`src/rtl/zb_pkg.sv`:
```
// Shared types and constants for the demodulator output FIFO drain controller.
package zb_pkg;

  typedef enum logic [2:0] {
    IDLE  = 3'd0,
    READ  = 3'd1,
    CAPT  = 3'd2,
    OUT   = 3'd3,
    FLUSH = 3'd4
  } drain_state_e;

  localparam int unsigned ERR_CNT_W   = 8;
  localparam logic [7:0]  ERR_CNT_MAX = 8'hFF;

endpackage

```
`src/rtl/zb_sat_counter.sv`:
```
// Event counter with selectable saturate-at-MAX or free-running wrap behaviour.
module zb_sat_counter #(
  parameter int unsigned      WIDTH    = 8,
  parameter bit               SATURATE = 1'b0,
  parameter logic [WIDTH-1:0] MAX      = '1
) (
  input  logic             clk,
  input  logic             reset_n,
  input  logic             i_inc,
  output logic [WIDTH-1:0] o_count
);

  logic [WIDTH-1:0] count_q;
  logic [WIDTH-1:0] count_d;

  always_comb begin
    count_d = count_q;
    if (i_inc && !(SATURATE && (count_q == MAX))) begin
      count_d = count_q + WIDTH'(1);
    end
  end

  always_ff @(posedge clk) begin
    if (!reset_n) begin
      count_q <= '0;
    end else begin
      count_q <= count_d;
    end
  end

  assign o_count = count_q;

endmodule

```
`src/rtl/zb_fifo_drain_ctrl.sv`:
```
// Drain scheduler for the demodulator output FIFO: bursts on almost-full or idle
// timeout, valid/ready delivery, overflow flush, and debug statistics.
module zb_fifo_drain_ctrl
  import zb_pkg::*;
#(
  parameter int unsigned DATA_W    = 8,
  parameter int unsigned BURST_LEN = 16,
  parameter int unsigned IDLE_TMO  = 1024
) (
  input  logic              clk,
  input  logic              reset_n,
  input  logic              i_enable,
  input  logic              i_fifo_empty,
  input  logic              i_fifo_almost_full,
  input  logic              i_fifo_full,
  input  logic              i_fifo_read_error,
  input  logic [DATA_W-1:0] i_fifo_data,
  output logic              o_fifo_rd_en,
  output logic [DATA_W-1:0] o_data,
  output logic              o_valid,
  input  logic              i_ready,
  output logic              o_busy,
  output logic              o_overflow,
  output logic [7:0]        o_err_cnt,
  output logic [15:0]       o_word_cnt,
  output logic [15:0]       o_drop_cnt
);

  localparam int unsigned CNT_W   = 16;
  localparam int unsigned TMR_W   = (IDLE_TMO > 2) ? $clog2(IDLE_TMO) : 1;
  localparam int unsigned BURST_W = $clog2(BURST_LEN + 1);
  localparam logic [TMR_W-1:0]   TMO_LAST   = TMR_W'(IDLE_TMO - 1);
  localparam logic [BURST_W-1:0] BURST_LOAD = BURST_W'(BURST_LEN);

  drain_state_e        state_q, state_d;
  logic [TMR_W-1:0]    timer_q, timer_d;
  logic [BURST_W-1:0]  words_left_q, words_left_d;
  logic [DATA_W-1:0]   data_q, data_d;
  logic                rd_en_q, rd_en_d;
  logic                valid_q, valid_d;
  logic                busy_q, busy_d;
  logic                overflow_q, overflow_d;

  logic                start_ok;
  logic                handshake;
  logic                rd_strobe;

  // The empty flag trails a read by one cycle, so the last flush strobe is
  // qualified with the live flag to avoid reading past the final word.
  assign rd_strobe = rd_en_q & ~i_fifo_empty;
  assign handshake = valid_q & i_ready;
  assign start_ok  = i_enable & ~i_fifo_empty &
                     (i_fifo_almost_full | (timer_q == TMO_LAST));

  // Next-state, burst bookkeeping and registered-output decode
  always_comb begin
    state_d      = state_q;
    timer_d      = '0;
    words_left_d = words_left_q;
    data_d       = data_q;
    overflow_d   = overflow_q | i_fifo_full;

    case (state_q)
      IDLE: begin
        if (i_fifo_full) begin
          state_d = FLUSH;
        end else if (start_ok) begin
          state_d      = READ;
          words_left_d = BURST_LOAD;
        end else if (!i_fifo_empty) begin
          // Saturate so a disabled controller still starts once re-enabled
          timer_d = (timer_q == TMO_LAST) ? timer_q : timer_q + TMR_W'(1);
        end
      end
      READ: begin
        state_d = CAPT;
      end
      CAPT: begin
        data_d       = i_fifo_data;
        words_left_d = words_left_q - BURST_W'(1);
        state_d      = OUT;
      end
      OUT: begin
        if (handshake) begin
          if ((words_left_q != '0) && !i_fifo_empty) begin
            state_d = READ;
          end else if (i_fifo_full) begin
            state_d = FLUSH;
          end else begin
            state_d = IDLE;
          end
        end
      end
      FLUSH: begin
        if (i_fifo_empty) begin
          state_d = IDLE;
        end
      end
      default: begin
        state_d = IDLE;
      end
    endcase

    rd_en_d = (state_d == READ) | (state_d == FLUSH);
    valid_d = (state_d == OUT);
    busy_d  = (state_d != IDLE);
  end

  always_ff @(posedge clk) begin
    if (!reset_n) begin
      state_q      <= IDLE;
      timer_q      <= '0;
      words_left_q <= '0;
      data_q       <= '0;
      rd_en_q      <= 1'b0;
      valid_q      <= 1'b0;
      busy_q       <= 1'b0;
      overflow_q   <= 1'b0;
    end else begin
      state_q      <= state_d;
      timer_q      <= timer_d;
      words_left_q <= words_left_d;
      data_q       <= data_d;
      rd_en_q      <= rd_en_d;
      valid_q      <= valid_d;
      busy_q       <= busy_d;
      overflow_q   <= overflow_d;
    end
  end

  zb_sat_counter #(
    .WIDTH    (ERR_CNT_W),
    .SATURATE (1'b1),
    .MAX      (ERR_CNT_MAX)
  ) u_err_cnt (
    .clk     (clk),
    .reset_n (reset_n),
    .i_inc   (i_fifo_read_error),
    .o_count (o_err_cnt)
  );

  zb_sat_counter #(
    .WIDTH    (CNT_W),
    .SATURATE (1'b0)
  ) u_word_cnt (
    .clk     (clk),
    .reset_n (reset_n),
    .i_inc   (handshake),
    .o_count (o_word_cnt)
  );

  zb_sat_counter #(
    .WIDTH    (CNT_W),
    .SATURATE (1'b0)
  ) u_drop_cnt (
    .clk     (clk),
    .reset_n (reset_n),
    .i_inc   (rd_strobe & (state_q == FLUSH)),
    .o_count (o_drop_cnt)
  );

  assign o_fifo_rd_en = rd_strobe;
  assign o_data       = data_q;
  assign o_valid      = valid_q;
  assign o_busy       = busy_q;
  assign o_overflow   = overflow_q;

endmodule

```
`config.mk`:
```
export PLATFORM = asap7
export DESIGN_NAME = zb_fifo_drain_ctrl
export DESIGN_NICKNAME = d
export VERILOG_FILES = /design/src/rtl/zb_pkg.sv /design/src/rtl/zb_sat_counter.sv /design/src/rtl/zb_fifo_drain_ctrl.sv
export SDC_FILE = /design/constraint.sdc
export NUM_CORES = 1
export LEC_CHECK = 0
export ABC_AREA = 1
export BUFFER_PORTS_ARGS = -buffer_cell BUFx2_ASAP7_75t_R
export CORE_MARGIN = 1.2
export CORE_UTILIZATION = 55
export CORNER = BC
export CTS_CLUSTER_DIAMETER = 40
export CTS_CLUSTER_SIZE = 10
export DETAILED_ROUTE_END_ITERATION = 10
export GPL_TIMING_DRIVEN = 1
export PLACE_DENSITY_LB_ADDON = 0.1
export RECOVER_POWER = 100
export SLEW_MARGIN = 20
export SYNTH_ARGS = -nofsm -noshare
export SYNTH_HDL_FRONTEND = slang
export SYNTH_SLANG_ARGS = --single-unit
```
`constraint.sdc`:
```
# times in ps, capacitances in fF
create_clock -name clk -period 430 [get_ports clk]
set_input_delay 107.5 -clock clk [delete_from_list [all_inputs] [get_ports clk]]
set_output_delay 107.5 -clock clk [all_outputs]
set_load 5 [all_outputs]
```
`asap7_excerpts/config.mk`:
```
# From asap7/config.mk (excerpt)
# The design's config.mk overrides what is set with ?=.
export DONT_USE_CELLS          = *x1p*_ASAP7* *xp*_ASAP7*
export DONT_USE_CELLS          += SDF* ICG*
export IO_PLACER_H             ?= M4
export IO_PLACER_V             ?= M5
export MIN_ROUTING_LAYER       ?= M2
export MIN_CLK_ROUTING_LAYER   ?= M4
export MAX_ROUTING_LAYER       ?= M7
```
`asap7_excerpts/tech.lef`:
```
# From asap7/lef/asap7_tech_1x_201209.lef (excerpt)
LAYER M2
  TYPE ROUTING ;
  DIRECTION HORIZONTAL ;
  WIDTH 0.018 ;
  PITCH 0.045 0.036 ;
END M2
LAYER M3
  TYPE ROUTING ;
  DIRECTION VERTICAL ;
  PITCH 0.036 ;
  WIDTH 0.018 ;
END M3
LAYER M4
  TYPE ROUTING ;
  DIRECTION HORIZONTAL ;
  PITCH 0.048 ;
  WIDTH 0.024 ;
END M4
LAYER M5
  TYPE ROUTING ;
  DIRECTION VERTICAL ;
  PITCH 0.048 ;
  WIDTH 0.024 ;
END M5
LAYER M6
  TYPE ROUTING ;
  DIRECTION HORIZONTAL ;
  PITCH 0.064 ;
  WIDTH 0.032 ;
END M6
LAYER M7
  TYPE ROUTING ;
  DIRECTION VERTICAL ;
  PITCH 0.064 ;
  WIDTH 0.032 ;
  TYPE ROUTING ;
  DIRECTION VERTICAL ;
END M7
# From asap7/lef/asap7sc7p5t_28_R_1x_220121a.lef (excerpt)
SITE asap7sc7p5t
  CLASS CORE ;
  SIZE 0.054 BY 0.270 ;
END asap7sc7p5t
```
`asap7_excerpts/setRC.tcl`:
```
# From asap7/setRC.tcl (excerpt)
# kohm/um and fF/um, for estimates until the routed wires are extracted.
set_layer_rc -layer M2 -resistance 4.62311E-02 -capacitance 1.84542E-01
set_layer_rc -layer M3 -resistance 3.63251E-02 -capacitance 1.53955E-01
set_layer_rc -layer M4 -resistance 2.03083E-02 -capacitance 1.89434E-01
set_layer_rc -layer M5 -resistance 1.93005E-02 -capacitance 1.71593E-01
set_layer_rc -layer M6 -resistance 1.18619E-02 -capacitance 1.76146E-01
set_layer_rc -layer M7 -resistance 1.25311E-02 -capacitance 1.47030E-01
set_wire_rc -signal -resistance 3.23151E-02 -capacitance 1.73323E-01
set_wire_rc -clock -resistance 5.13971E-02 -capacitance 1.44549E-01
```
`asap7_excerpts/cells.lib`:
```
/* Excerpt of the cell library that the flow read, with its values unchanged. It holds, for a
   selection of cell families, the type with the most total area after synthesis of run 1. Some
   cells of the worst setup path after layout of run 1 are included. Some of that path's arcs have
   their delay table, with only the index points near the path's slews and loads. Units and nominal
   conditions, the same in each file, are given once. Other cells, attributes and tables are
   omitted. */
/* asap7/lib/NLDM/asap7sc7p5t_INVBUF_RVT_FF_nldm_220122.lib.gz */
library (asap7sc7p5t_INVBUF_RVT_FF_nldm_211120) {
  delay_model : table_lookup;
  capacitive_load_unit (1,ff);
  leakage_power_unit : "1pW";
  time_unit : "1ps";
  voltage_unit : "1V";
  nom_temperature : 0;
  nom_voltage : 0.77;
  operating_conditions (PVT_0P77V_0C) {
    process : 1;
    temperature : 0;
    voltage : 0.77;
  }
  lu_table_template (delay_template_7x7_x1) {
    variable_1 : input_net_transition;
    variable_2 : total_output_net_capacitance;
  }
  cell (BUFx2_ASAP7_75t_R) {
    area : 0.0729;
    pin (Y) {
      direction : output;
      function : "A";
      timing () {
        related_pin : "A";
        timing_sense : positive_unate;
        timing_type : combinational;
        cell_rise (delay_template_7x7_x1) {
          index_1 ("5, 10, 20");
          index_2 ("2.88, 5.76, 11.52");
          values ( \
            "15.1458, 19.2469, 27.0069", \
            "16.6819, 20.7855, 28.5441", \
            "19.4002, 23.4934, 31.2509" \
          );
        }
      }
    }
    pin (A) {
      direction : input;
      capacitance : 0.577042;
    }
  }
  cell (INVx1_ASAP7_75t_R) {
    area : 0.04374;
    leakage_power () {
      value : 32.6162;
    }
    pin (Y) {
      direction : output;
      function : "!A";
      timing () {
        related_pin : "A";
        timing_sense : negative_unate;
        timing_type : combinational;
        cell_fall (delay_template_7x7_x1) {
          index_1 ("10, 20");
          index_2 ("0.72, 1.44");
          values ( \
            "5.91043, 7.93671", \
            "7.4414, 10.1602" \
          );
        }
      }
    }
    pin (A) {
      direction : input;
      capacitance : 0.683716;
    }
  }
}
/* asap7/lib/NLDM/asap7sc7p5t_OA_RVT_FF_nldm_211120.lib.gz */
library (asap7sc7p5t_OA_RVT_FF_nldm_211120) {
  cell (OA21x2_ASAP7_75t_R) {
    area : 0.10206;
    leakage_power () {
      value : 118.393;
    }
    pin (Y) {
      direction : output;
      function : "(A1 * B) + (A2 * B)";
    }
    pin (A1) {
      direction : input;
      capacitance : 0.618357;
    }
    pin (A2) {
      direction : input;
      capacitance : 0.64849;
    }
    pin (B) {
      direction : input;
      capacitance : 0.636321;
    }
  }
}
/* asap7/lib/NLDM/asap7sc7p5t_SIMPLE_RVT_FF_nldm_211120.lib.gz */
library (asap7sc7p5t_SIMPLE_RVT_FF_nldm_250407) {
  lu_table_template (delay_template_7x7) {
    variable_1 : input_net_transition;
    variable_2 : total_output_net_capacitance;
  }
  cell (AND3x1_ASAP7_75t_R) {
    area : 0.08748;
    pin (Y) {
      direction : output;
      function : "(A * B * C)";
      timing () {
        related_pin : "A";
        timing_sense : positive_unate;
        timing_type : combinational;
        cell_rise (delay_template_7x7) {
          index_1 ("5, 10, 20, 40, 80");
          index_2 ("0.72, 1.44, 2.88, 5.76");
          values ( \
            "16.0344, 18.6404, 23.0903, 31.0843", \
            "17.3127, 19.9042, 24.3472, 32.3537", \
            "19.8466, 22.4517, 26.9087, 34.9106", \
            "23.2598, 25.891, 30.4629, 38.6268", \
            "28.0943, 30.7526, 35.2763, 43.4149" \
          );
        }
      }
    }
    pin (A) {
      direction : input;
      capacitance : 0.653322;
    }
    pin (B) {
      direction : input;
      capacitance : 0.612447;
    }
    pin (C) {
      direction : input;
      capacitance : 0.645417;
    }
  }
  cell (NAND2x1_ASAP7_75t_R) {
    area : 0.08748;
    pin (Y) {
      direction : output;
      function : "(!A) + (!B)";
      timing () {
        related_pin : "B";
        timing_sense : negative_unate;
        timing_type : combinational;
        cell_fall (delay_template_7x7) {
          index_1 ("20, 40, 80");
          index_2 ("1.44, 2.88, 5.76");
          values ( \
            "9.95867, 13.8238, 19.9753", \
            "12.2779, 17.3905, 25.3686", \
            "14.7092, 21.5665, 32.2384" \
          );
        }
      }
    }
    pin (A) {
      direction : input;
      capacitance : 1.07898;
    }
    pin (B) {
      direction : input;
      capacitance : 1.08055;
    }
  }
  cell (NOR2x1_ASAP7_75t_R) {
    area : 0.08748;
    cell_leakage_power : 45.8729;
    leakage_power () {
      value : 45.8729;
    }
    pin (Y) {
      direction : output;
      function : "(!A * !B)";
      timing () {
        related_pin : "B";
        timing_sense : negative_unate;
        timing_type : combinational;
        cell_rise (delay_template_7x7) {
          index_1 ("5, 10, 20, 40");
          index_2 ("1.44, 2.88, 5.76, 11.52, 23.04");
          values ( \
            "7.93538, 11.7201, 19.1487, 33.8854, 63.3077", \
            "9.4301, 13.2457, 20.7021, 35.4657, 64.9064", \
            "11.9025, 16.3684, 23.8618, 38.6546, 68.128", \
            "15.1058, 20.9371, 30.0901, 45.1159, 74.5354" \
          );
        }
      }
    }
    pin (A) {
      direction : input;
      capacitance : 1.08944;
    }
    pin (B) {
      direction : input;
      capacitance : 1.10419;
    }
  }
}
/* asap7/lib/NLDM/asap7sc7p5t_SEQ_RVT_FF_nldm_220123.lib */
library (asap7sc7p5t_SEQ_RVT_FF_nldm_220123) {
  cell (DFFHQNx1_ASAP7_75t_R) {
    area : 0.2916;
    leakage_power () {
      value : 150.698;
    }
    pin (QN) {
      direction : output;
      function : "IQN";
    }
    pin (CLK) {
      direction : input;
      capacitance : 0.52201;
    }
    pin (D) {
      direction : input;
      capacitance : 0.62135;
    }
    ff (IQN,IQNN) {
      clocked_on : "CLK";
      next_state : "!D";
    }
  }
}
```
-- The excerpt's cells in the synthesized netlist of run 1
- instances and area (cell ; number ; area of all instances (sq um)):
    DFFHQNx1 ; 70 ; 20.412
    NOR2x1 ; 42 ; 3.674
    INVx1 ; 81 ; 3.543
    OA21x2 ; 34 ; 3.470
    NAND2x1 ; 31 ; 2.712
    AND3x1 ; 30 ; 2.624
    BUFx2 ; 9 ; 0.656
    types not in the excerpt (21) ; 129 ; 16.213
    all cells ; 426 ; 53.304

-- Worst setup path after layout of run 1, arc by arc
Loads are pin plus wire capacitance. Wire resistance can move a delay away from a plain table lookup.
- path kind: input to register
- arrival at the input port: 107.5 ps
- arcs (cell ; pins ; transitions ; input wire delay (ps) ; slew at the input (ps) ; load (fF) ; cell delay (ps)):
    BUFx2 ; A to Y ; rise to rise ; 0.1 ; 0.2 ; 4.35 ; 15.7
    INVx1 ; A to Y ; rise to fall ; 0.2 ; 16.4 ; 1.19 ; 8.4
    NOR2x1 ; B to Y ; fall to rise ; 0.1 ; 10.1 ; 11.65 ; 35.4
    AND3x1 ; A to Y ; rise to rise ; 1.0 ; 73.5 ; 4.28 ; 38.3
    NAND2x2 ; B to Y ; rise to fall ; 0.3 ; 31.3 ; 3.03 ; 11.6
    NOR2x1 ; B to Y ; fall to rise ; 0.2 ; 15.2 ; 4.59 ; 19.2
    NAND3x2 ; A to Y ; rise to fall ; 0.4 ; 32.4 ; 3.05 ; 11.9
    NOR2x1 ; B to Y ; fall to rise ; 0.2 ; 16.9 ; 2.66 ; 14.7
    NAND2x1 ; B to Y ; rise to fall ; 0.1 ; 21.1 ; 1.85 ; 11.2
    NAND2x1 ; B to Y ; fall to rise ; 0.1 ; 14.9 ; 0.71 ; 8.8
    AND3x1 ; A to Y ; rise to rise ; 0.1 ; 15.7 ; 0.68 ; 18.6
- arrival: 304.1 ps
- data required time: 466.9 ps
- slack: 162.8 ps

==> results by group, run 1 <==
Run status
  • Outcome: finished clean

STA
  • Fin. Hold Viols: 0
  • Final setup vio count: 0
  • Final period util: 0.621
  • Slew Viols, Final: 0
  • Max-slew headroom: 0.646
  • Peak Freq: 3740 MHz
  • Post-layout min period: 267 ps
  • Hold slack final: 40.3 ps
  • Final setup TNS: 0 ps
  • Worst Skew: 5.00 ps
  • Least-Margin Pin Slew: 113 ps
  • RSZ-0062 raised after global routing: no
  • Setup WS post-layout: 163 ps

Floorplan
  • Height of the die: 12.2 um
  • Die ar.: 150 um^2
  • I/O Pins: 68
  • Initial core utilization: 0.577
  • Die Width: 12.2 um
  • FP Rows: 35
  • Core Box Area: 92.4 um^2

Flow run
  • Max Cap Viol: 0

Yosys
  • Synth warn: 1
  • Post-synthesis xor/xnor area fraction: 0.0271
  • Ys async rst share: 0
  • FF+latch count, synth: 70
  • Simple-gate share of the synthesized area: 0.320
  • Main synth FF type: DFFHQNx1
  • Seq/Total Area, Yosys: 0.383
  • Largest family of logic cells by synthesized area: simple AND/OR/NAND/NOR gates
  • Syn Area/Cell: 0.125 um^2
  • Adder-cell area share of the yosys netlist: 0
  • Post-synth top cells: INVx1 (81), DFFHQNx1 (70), NOR2x1 (42)
  • Post-Syn Area: 53.3 um^2
  • Yosys top cell area share: 0.383
  • Compound-gate portion of the synthesized area: 0.185
  • Count leader, synth: INVx1
  • Syn nets: 442
  • Cells after Synth: 426
  • Yosys cell types: 28
  • Leading area contributor after synthesis: DFFHQNx1
  • Synth area leaders: DFFHQNx1 (38%), NOR2x1 (6.9%), INVx1 (6.6%), OA21x2 (6.5%), AOI21x1 (5.5%)

Detailed routing
  • First-pass DRT Iterations: 4
  • DR vias: 3457
  • Via density: 6.06
  • Drt total wl: 842 um
  • Iteration-0 DRC Markers: 38
  • ANT nets after route: 0
  • DRC: 0
  • Routed WL per cell: 1.48 um

Global routing
  • Total congestion overflow: 0
  • Vias in the first global route: 3325
  • Largest net degree at the start of global routing: 37
  • First-pass GRT wire length: 1420 um
  • Total GRT Usage: 0.0701

Clocking
  • Num CTS Buffers: 9
  • Later-pin clock latency in the skew report: 47 ps
  • H-tree levels: 3
  • Cts hold-fix bufs: 0
  • Clock transition at the registers of the reported paths: 27 ps
  • PostCTS Resize Cnt: 0
  • Root Buffer: BUFx2
  • CTS sink cnt: 70
  • TritonCTS clock tree: built
  • Clock buffer depth: 2
  • Setup bufs post-CTS: 0

Power
  • P_int: 0.000365 W
  • Leak: 36.7 nW
  • PD cells: 8050 mW/mm^2
  • Sequential power share: 0.522
  • Clk pwr share: 0.391
  • Switching portion of total power: 0.252
  • Sw Pwr: 0.000123 W
  • Pwr Total: 0.000488 W
  • Comb power frac: 0.088
  • Worst VDD drop: 2.53 mV

Setup path
  • CP startpoint kind: input pin
  • Worst path required time: 467 ps
  • FF-to-FF End: u_drop_cnt.o_count[13]
  • Crit path capture type: flop
  • Worst Path Arrival: 304 ps
  • Setup CP Type: in2reg
  • Register-to-Register Path Depth: 8
  • FF-to-FF setup slack: 195 ps
  • R2r startpoint: state_q[1]
  • CP Max Fanout: 10

Hold path
  • Worst Hold Path EP: u_drop_cnt.o_count[9]
  • Hold-critical path depth: 1
  • HP Class: reg2reg
  • Worst Hold Launch: u_drop_cnt.o_count[9]

Placed design
  • Pre-CTS setup slack: 143 ps
  • Hpwl dp: 642 um
  • Placed Cells: 554
  • Gpl congestion: 0.562
  • Buffers added on ports: 67

Cells and area
  • Layout Nets: 511
  • Fraction of layout cells with a size suffix above 1: 0.322
  • # diodes: 0
  • Final cell count without fillers: 570
  • Synth-to-layout area growth: 13.6%
==> state kept, by name, summed over array words and instances, names as in the netlist, 3 cells and up <==
name                cells
o_data                  8
words_left_q            5
u_drop_cnt.o_count     16
u_word_cnt.o_count     16
u_err_cnt.o_count       8
state_q                 3
timer_q                10
==> cells by family (layout without fill, tap and decap cells) <==
kind of cell / count (synthesis) / in the layout
simple gates: 160 / 160
buf+inv: 94 / 168
compound gates: 93 / 93
flops: 70 / 70
xor+xnor: 9 / 9
==> placed cells by master, fill, tap and decap left out, drive strengths merged <==
master,Yosys,final
BUF,10,81
AOI211,1,1
OA21,34,34
AOI21,25,25
OR4,3,3
OAI21,11,11
AO21,18,18
NOR3,8,8
OR2,2,2
XNOR2,2,2
NAND2,36,36
XOR2,7,7
AND2,18,18
AND4,3,3
DFFHQN,70,70
INV,84,87
AND3,31,31
OA211,4,4
NAND3,11,11
NOR2,48,48
==> critical path, cell delays in order <==
cell and delay, ps:
BUFx2 16, INVx1 8, NOR2x1 35, AND3x1 38
NAND2x2 12, NOR2x1 19, NAND3x2 12, NOR2x1 15
NAND2x1 11, NAND2x1 9, AND3x1 19
==> layer usage <==
| metal | wire [um] | track usage | up-vias |
|---|---|---|---|
| M5 | 36 | 0.0258 | 0 |
| M6 | 0 | 0 | 0 |
| M4 | 60 | 0.0274 | 44 |
| M7 | 0 | 0 | - |
| M3 | 370 | 0.126 | 131 |
| M2 | 374 | 0.165 | 1801 |
| M1 | - | - | 1481 |
==> worst max path at each step <==
stage,end,cells after the start,startpoint
finish,u_word_cnt.o_count[9],11,i_ready
global placement,u_word_cnt.o_count[13],11,i_ready
detailed placement,u_word_cnt.o_count[13],11,i_ready
floorplan,u_word_cnt.o_count[8],9,i_ready
global route,u_word_cnt.o_count[9],11,i_ready
CTS,o_word_cnt[8],2,u_word_cnt.o_count[8]
==> power groups by stage <==
| stage | logic [W] | registers (W) | clock network, W |
|---|---|---|---|
| floorplan | 0.0000361 | 0.000264 | 0 |
| global placement | 0.0000438 | 0.000264 | 0 |
| detailed placement | 0.0000439 | 0.000264 | 0 |
| CTS | 0.0000441 | 0.000254 | 0.000192 |
| global route | 0.0000449 | 0.000255 | 0.000200 |
| finish | 0.0000428 | 0.000254 | 0.000191 |
==> through the flow <==
stage,util,cell area (um^2)
floorplan,-,53.3
global placement,0.644,59.5
detailed placement,0.644,59.5
CTS,0.665,61.4
global route,0.656,60.6
finish,0.656,60.6
==> layout make-up <==
| cell class | instances | area [um^2] |
|---|---|---|
| Fill cell | 515 | 31.8 |
| Tap cell | 70 | 2.04 |
| Clock inverter | 3 | 0.248 |
| Inverter | 84 | 3.69 |
| Timing Repair Buffer | 68 | 4.96 |
| Sequential cell | 70 | 20.4 |
| Multi-Input combinational cell | 262 | 27.6 |
| Clock buffer | 13 | 1.63 |
(Power assumes the default switching activity.)
==> run 2: changes to the inputs <==
- CORE_UTILIZATION: 55 -> 52
- clock period: 430 -> 230 ps (I/O delays scaled with it)
==> results by group, run 2 (same netlist as run 1, synthesis figures left out) <==
STA
  • Final setup TNS: 0 ps
  • Post-layout min period: 215 ps
  • Slew Viols, Final: 0
  • Final setup vio count: 0
  • Fin. Hold Viols: 0
  • Peak Freq: 4640 MHz
  • RSZ-0062 raised after global routing: no
  • Least-Margin Pin Slew: 123 ps
  • Worst Skew: 4.18 ps
  • Final period util: 0.936
  • Max-slew headroom: 0.615

Detailed routing
  • Via density: 6.00
  • Routed WL per cell: 1.52 um
  • M4 wire length: 73 um
  • Drt total wl: 876 um
  • DRC: 0
  • M2 WL: 361 um
  • ANT nets after route: 0
  • M3 routed WL: 399 um
  • DR vias: 3468
  • First-pass DRT Iterations: 3
  • Iteration-0 DRC Markers: 85

Clocking
  • PostCTS Resize Cnt: 0
  • Root Buffer: BUFx2
  • Setup bufs post-CTS: 0
  • CTS sink cnt: 70
  • Cts hold-fix bufs: 0
  • Clock buffer depth: 2
  • Clock transition at the registers of the reported paths: 29 ps
  • Num CTS Buffers: 9
  • H-tree levels: 3
  • TritonCTS clock tree: built
  • Later-pin clock latency in the skew report: 48 ps

Setup path
  • Worst Path Arrival: 252 ps
  • CP top delay family: simple AND/OR/NAND/NOR gates
  • Bufs and invs on worst path: 0
  • Worst path required time: 266 ps
  • CP Max Fanout: 6
  • Setup CP Type: reg2reg
  • Critical Path, Cell by Cell: OR4x1, NOR2x2, NAND2x1, NOR2x2, OAI21x1, NAND2x1, AO21x1, AOI21x1
  • CP startpoint kind: flop
  • Slowest stage cell, crit path: DFFHQNx1
  • Crit path capture type: flop
  • Crit-path max cell delay: 43 ps

Global routing
  • Total GRT Usage: 0.0733
  • Vias in the first global route: 3462
  • Largest net degree at the start of global routing: 37
  • Total congestion overflow: 0
  • First-pass GRT wire length: 1490 um

Placed design
  • Gpl congestion: 0.546
  • Buffers added on ports: 67
  • Hpwl dp: 675 um
  • Placed Cells: 562

Cells and area
  • Final cell count without fillers: 578
  • Synth-to-layout area growth: 14.4%
  • # diodes: 0
  • Commonest non-fill, non-tap cell in the layout: INVx1
  • Layout Nets: 517
  • Fraction of layout cells with a size suffix above 1: 0.336
  • Commonest non-fill, non-tap cells in the layout: INVx1 (82), BUFx2 (81), DFFHQNx1 (70)

Floorplan
  • Initial core utilization: 0.546
  • Core Box Area: 97.6 um^2
  • FP Rows: 36
  • Height of the die: 12.5 um
  • Die Width: 12.5 um
  • I/O Pins: 68
  • Die ar.: 157 um^2

Run status
  • Outcome: finished clean

Power
  • PD cells: 14400 mW/mm^2
  • Worst VDD drop: 6.89 mV
  • Pwr Total: 0.000881 W
  • Leak: 37.1 nW

Hold path
  • HP Class: in2reg

Flow run
  • Max Cap Viol: 0
[run 2: worst paths after layout]
path | from | end | slack, ps | depth (start not counted)
setup reg to reg | timer_q[3] | words_left_q[4] | 15 | 8
hold reg to reg | timer_q[8] | timer_q[8] | 41 | 1
setup / recovery | timer_q[3] | words_left_q[4] | 15 | 8
hold / removal | i_fifo_data[5] | o_data[5] | 21 | 2
[run 2: cell type report]
cell class,count,area (um^2)
Inverter,84,3.70
Fill cell,582,36.6
Clock inverter,5,0.467
Sequential cell,70,20.4
Clock buffer,11,1.21
Multi-Input combinational cell,262,27.7
Timing Repair Buffer,74,5.42
Tap cell,72,2.10
[run 2: power by group]
| part | internal [W] | leakage (nW) | switching (W) |
|---|---|---|---|
| sequential | 0.000468 | 11.5 | 0.00000587 |
| clock | 0.000137 | 1.29 | 0.000186 |
| combinational | 0.0000333 | 24.3 | 0.0000508 |
| total | 0.000639 | 37.1 | 0.000242 |
[run 2: metrics by stage]
step                utilization  hold WS (ps)  setup WS, ps  instance area (um^2)
finish                    0.625          20.9          14.6                  61.0
global route              0.625          16.1          4.59                  61.0
CTS                       0.633          19.2          18.0                  61.8
detailed placement        0.616          40.2          6.95                  60.1
global placement          0.616          39.3          7.40                  60.1
floorplan                     -          38.0          22.5                  53.3
[run 2: routing by layer]
metal,up-vias,track usage,share of wire
M7,-,0,0
M6,0,0,0
M5,0,0.0233,0.048
M4,42,0.0399,0.083
M3,118,0.139,0.46
M2,1815,0.158,0.41
M1,1493,-,-
[run 2: worst reg2reg max path: stages, from the launching register on]
cell,delay [ps]
DFFHQNx1,43
OR4x1,27
NOR2x2,16
NAND2x1,18
NOR2x2,15
OAI21x1,24
NAND2x1,28
AO21x1,25
AOI21x1,9
==> run 3: changes to the inputs <==
- ABC_AREA: 1 -> 0
- CELL_PAD_IN_SITES_DETAIL_PLACEMENT: default -> 0
- CELL_PAD_IN_SITES_GLOBAL_PLACEMENT: default -> 1
- CORE_UTILIZATION: 52 -> 40
==> results by group, run 3 <==
Floorplan
  • I/O Pins: 68
  • Die Width: 13.8 um
  • Core Box Area: 125 um^2
  • FP Rows: 41
  • Die ar.: 189 um^2
  • Initial core utilization: 0.413
  • Height of the die: 13.8 um

Detailed routing
  • M3 routed WL: 450 um
  • M4 wire length: 69 um
  • Routed WL per cell: 1.76 um
  • M2 WL: 421 um
  • DRC: 0
  • Iteration-0 DRC Markers: 107
  • First-pass DRT Iterations: 2
  • Via density: 6.73
  • Highest metal used: M5
  • DR vias: 3762
  • ANT nets after route: 0
  • Drt total wl: 983 um

STA
  • RSZ-0062 raised after global routing: no
  • Final setup vio count: 0
  • Fin. Hold Viols: 0
  • Max-slew headroom: 0.796
  • Slew Viols, Final: 0
  • Worst Skew: 2.81 ps
  • Post-layout min period: 196 ps
  • Peak Freq: 5090 MHz
  • Final period util: 0.854
  • Least-Margin Pin Slew: 65.2 ps
  • Final setup TNS: 0 ps
  • Hold slack final: 33.0 ps

Yosys
  • FF+latch count, synth: 70
  • Synth area leaders: DFFHQNx1 (40%), INVx1 (6.3%), AND3x1 (4.7%), OR3x1 (4.4%), OA211x2 (3.8%)
  • Main synth FF type: DFFHQNx1
  • Yosys top cell area share: 0.395
  • Cells after Synth: 402
  • Leading area contributor after synthesis: DFFHQNx1
  • Yosys cell types: 29
  • Count leader, synth: INVx1
  • Post-synth top cells: INVx1 (74), DFFHQNx1 (70), AND3x1 (28)
  • Syn nets: 418
  • Ys async rst share: 0
  • Post-Syn Area: 51.7 um^2
  • Synth warn: 1
  • Syn Area/Cell: 0.129 um^2
  • Seq/Total Area, Yosys: 0.395

Power
  • Worst VDD drop: 6.77 mV
  • Leak: 36.0 nW
  • PD cells: 14300 mW/mm^2
  • Pwr Total: 0.000858 W

Global routing
  • Largest net degree at the start of global routing: 30
  • First-pass GRT wire length: 1600 um
  • Vias in the first global route: 3522
  • Total GRT Usage: 0.0640
  • Total congestion overflow: 0

Placed design
  • Buffers added on ports: 67
  • Gpl congestion: 0.514
  • Hpwl dp: 727 um

Clocking
  • Later-pin clock latency in the skew report: 46 ps
  • Root Buffer: BUFx4
  • PostCTS Resize Cnt: 0
  • Cts hold-fix bufs: 0
  • Clock transition at the registers of the reported paths: 16 ps
  • Num CTS Buffers: 9
  • Clock buffer depth: 2
  • TritonCTS clock tree: built
  • H-tree levels: 3
  • CTS sink cnt: 70
  • Setup bufs post-CTS: 0

Setup path
  • CP startpoint kind: flop
  • CP Max Fanout: 5
  • Slowest stage cell, crit path: DFFHQNx1
  • Setup CP Type: reg2out
  • Worst path required time: 173 ps
  • Critical Path, Cell by Cell: INVx1, BUFx2
  • Crit path capture type: primary output
  • Worst Path Arrival: 139 ps
  • Crit-path max cell delay: 52 ps

Cells and area
  • Final Util: 0.480
  • Layout Nets: 489
  • Multi-input logic area: 26.7 um^2
  • Fraction of layout cells with a size suffix above 1: 0.340
  • # diodes: 0
  • Fill cells: 697
  • Flip-flop and latch area: 20.4 um^2
  • Synth-to-layout area growth: 16.1%
  • Commonest non-fill, non-tap cells in the layout: BUFx2 (76), INVx1 (74), DFFHQNx1 (70)
  • Commonest non-fill, non-tap cell in the layout: BUFx2

Hold path
  • HP Class: in2reg

Run status
  • Outcome: finished clean

Flow run
  • Max Cap Viol: 0
## run 3: changes by cell type after synthesis, sizes merged, moves of 14 or more
cell | before | now
NAND2 | 36 | 16
OR4 | 3 | 17
NOR2 | 48 | 11
OA21 | 34 | 10
AOI21 | 25 | 6
OR3 | 0 | 26
## run 3: metrics by stage
step                      setup WS [ps]  instance area [um^2]  cells
after floorplan                    38.9                  51.7    402
after global placement             22.9                  58.5    544
after detailed placement           22.3                  58.5    544
after CTS                          32.0                  60.1    559
after global routing               26.7                  60.0    559
final                              33.6                  60.0    559
## run 3: power breakdown
| group | switching [W] | internal [W] |
|---|---|---|
| registers | 0.00000650 | 0.000467 |
| logic | 0.0000414 | 0.0000278 |
| clock network | 0.000156 | 0.000160 |
## run 3: area by class of cell
cell class              count  share of cell area
repair buffers             77              0.0945
inverters                  74              0.0539
clock buffers              15              0.0267
well taps                  82              0.0399
flip-flops and latches     70               0.340
multi-input cells         241               0.445
## run 3: worst max-delay path, delay by kind of cell, from the launching register on
| kind | cells | cell delay, ps |
|---|---|---|
| buffers and inverters | 2 | 40 |
| DFF | 1 | 52 |
## run 3: path summary, 6_finish.rpt
| check | from | to | slack (ps) | depth (start not counted) |
|---|---|---|---|---|
| min | i_fifo_full | o_overflow | 33 | 2 |
| max reg2reg | u_word_cnt.o_count[2] | u_word_cnt.o_count[15] | 36 | 4 |
| min reg2reg | u_word_cnt.o_count[14] | u_word_cnt.o_count[14] | 43 | 1 |
| max | u_word_cnt.o_count[1] | o_word_cnt[1] | 34 | 2 |
## run 3: kinds of logic after synthesis
kind of cell | share of synthesized area
XOR/XNOR | 0.0217
buffers and inverters | 0.0883
flip-flops | 0.395
AO/OA/AOI/OAI | 0.209
AND/OR/NAND/NOR | 0.286
## run 3: routing by layer
| metal | global-route usage | vias up |
|---|---|---|
| M1 | - | 1545 |
| M2 | 0.140 | 2012 |
| M3 | 0.121 | 160 |
| M4 | 0.0231 | 45 |
| M5 | 0.0302 | 0 |
| M6 | 0 | 0 |
| M7 | 0 | - |
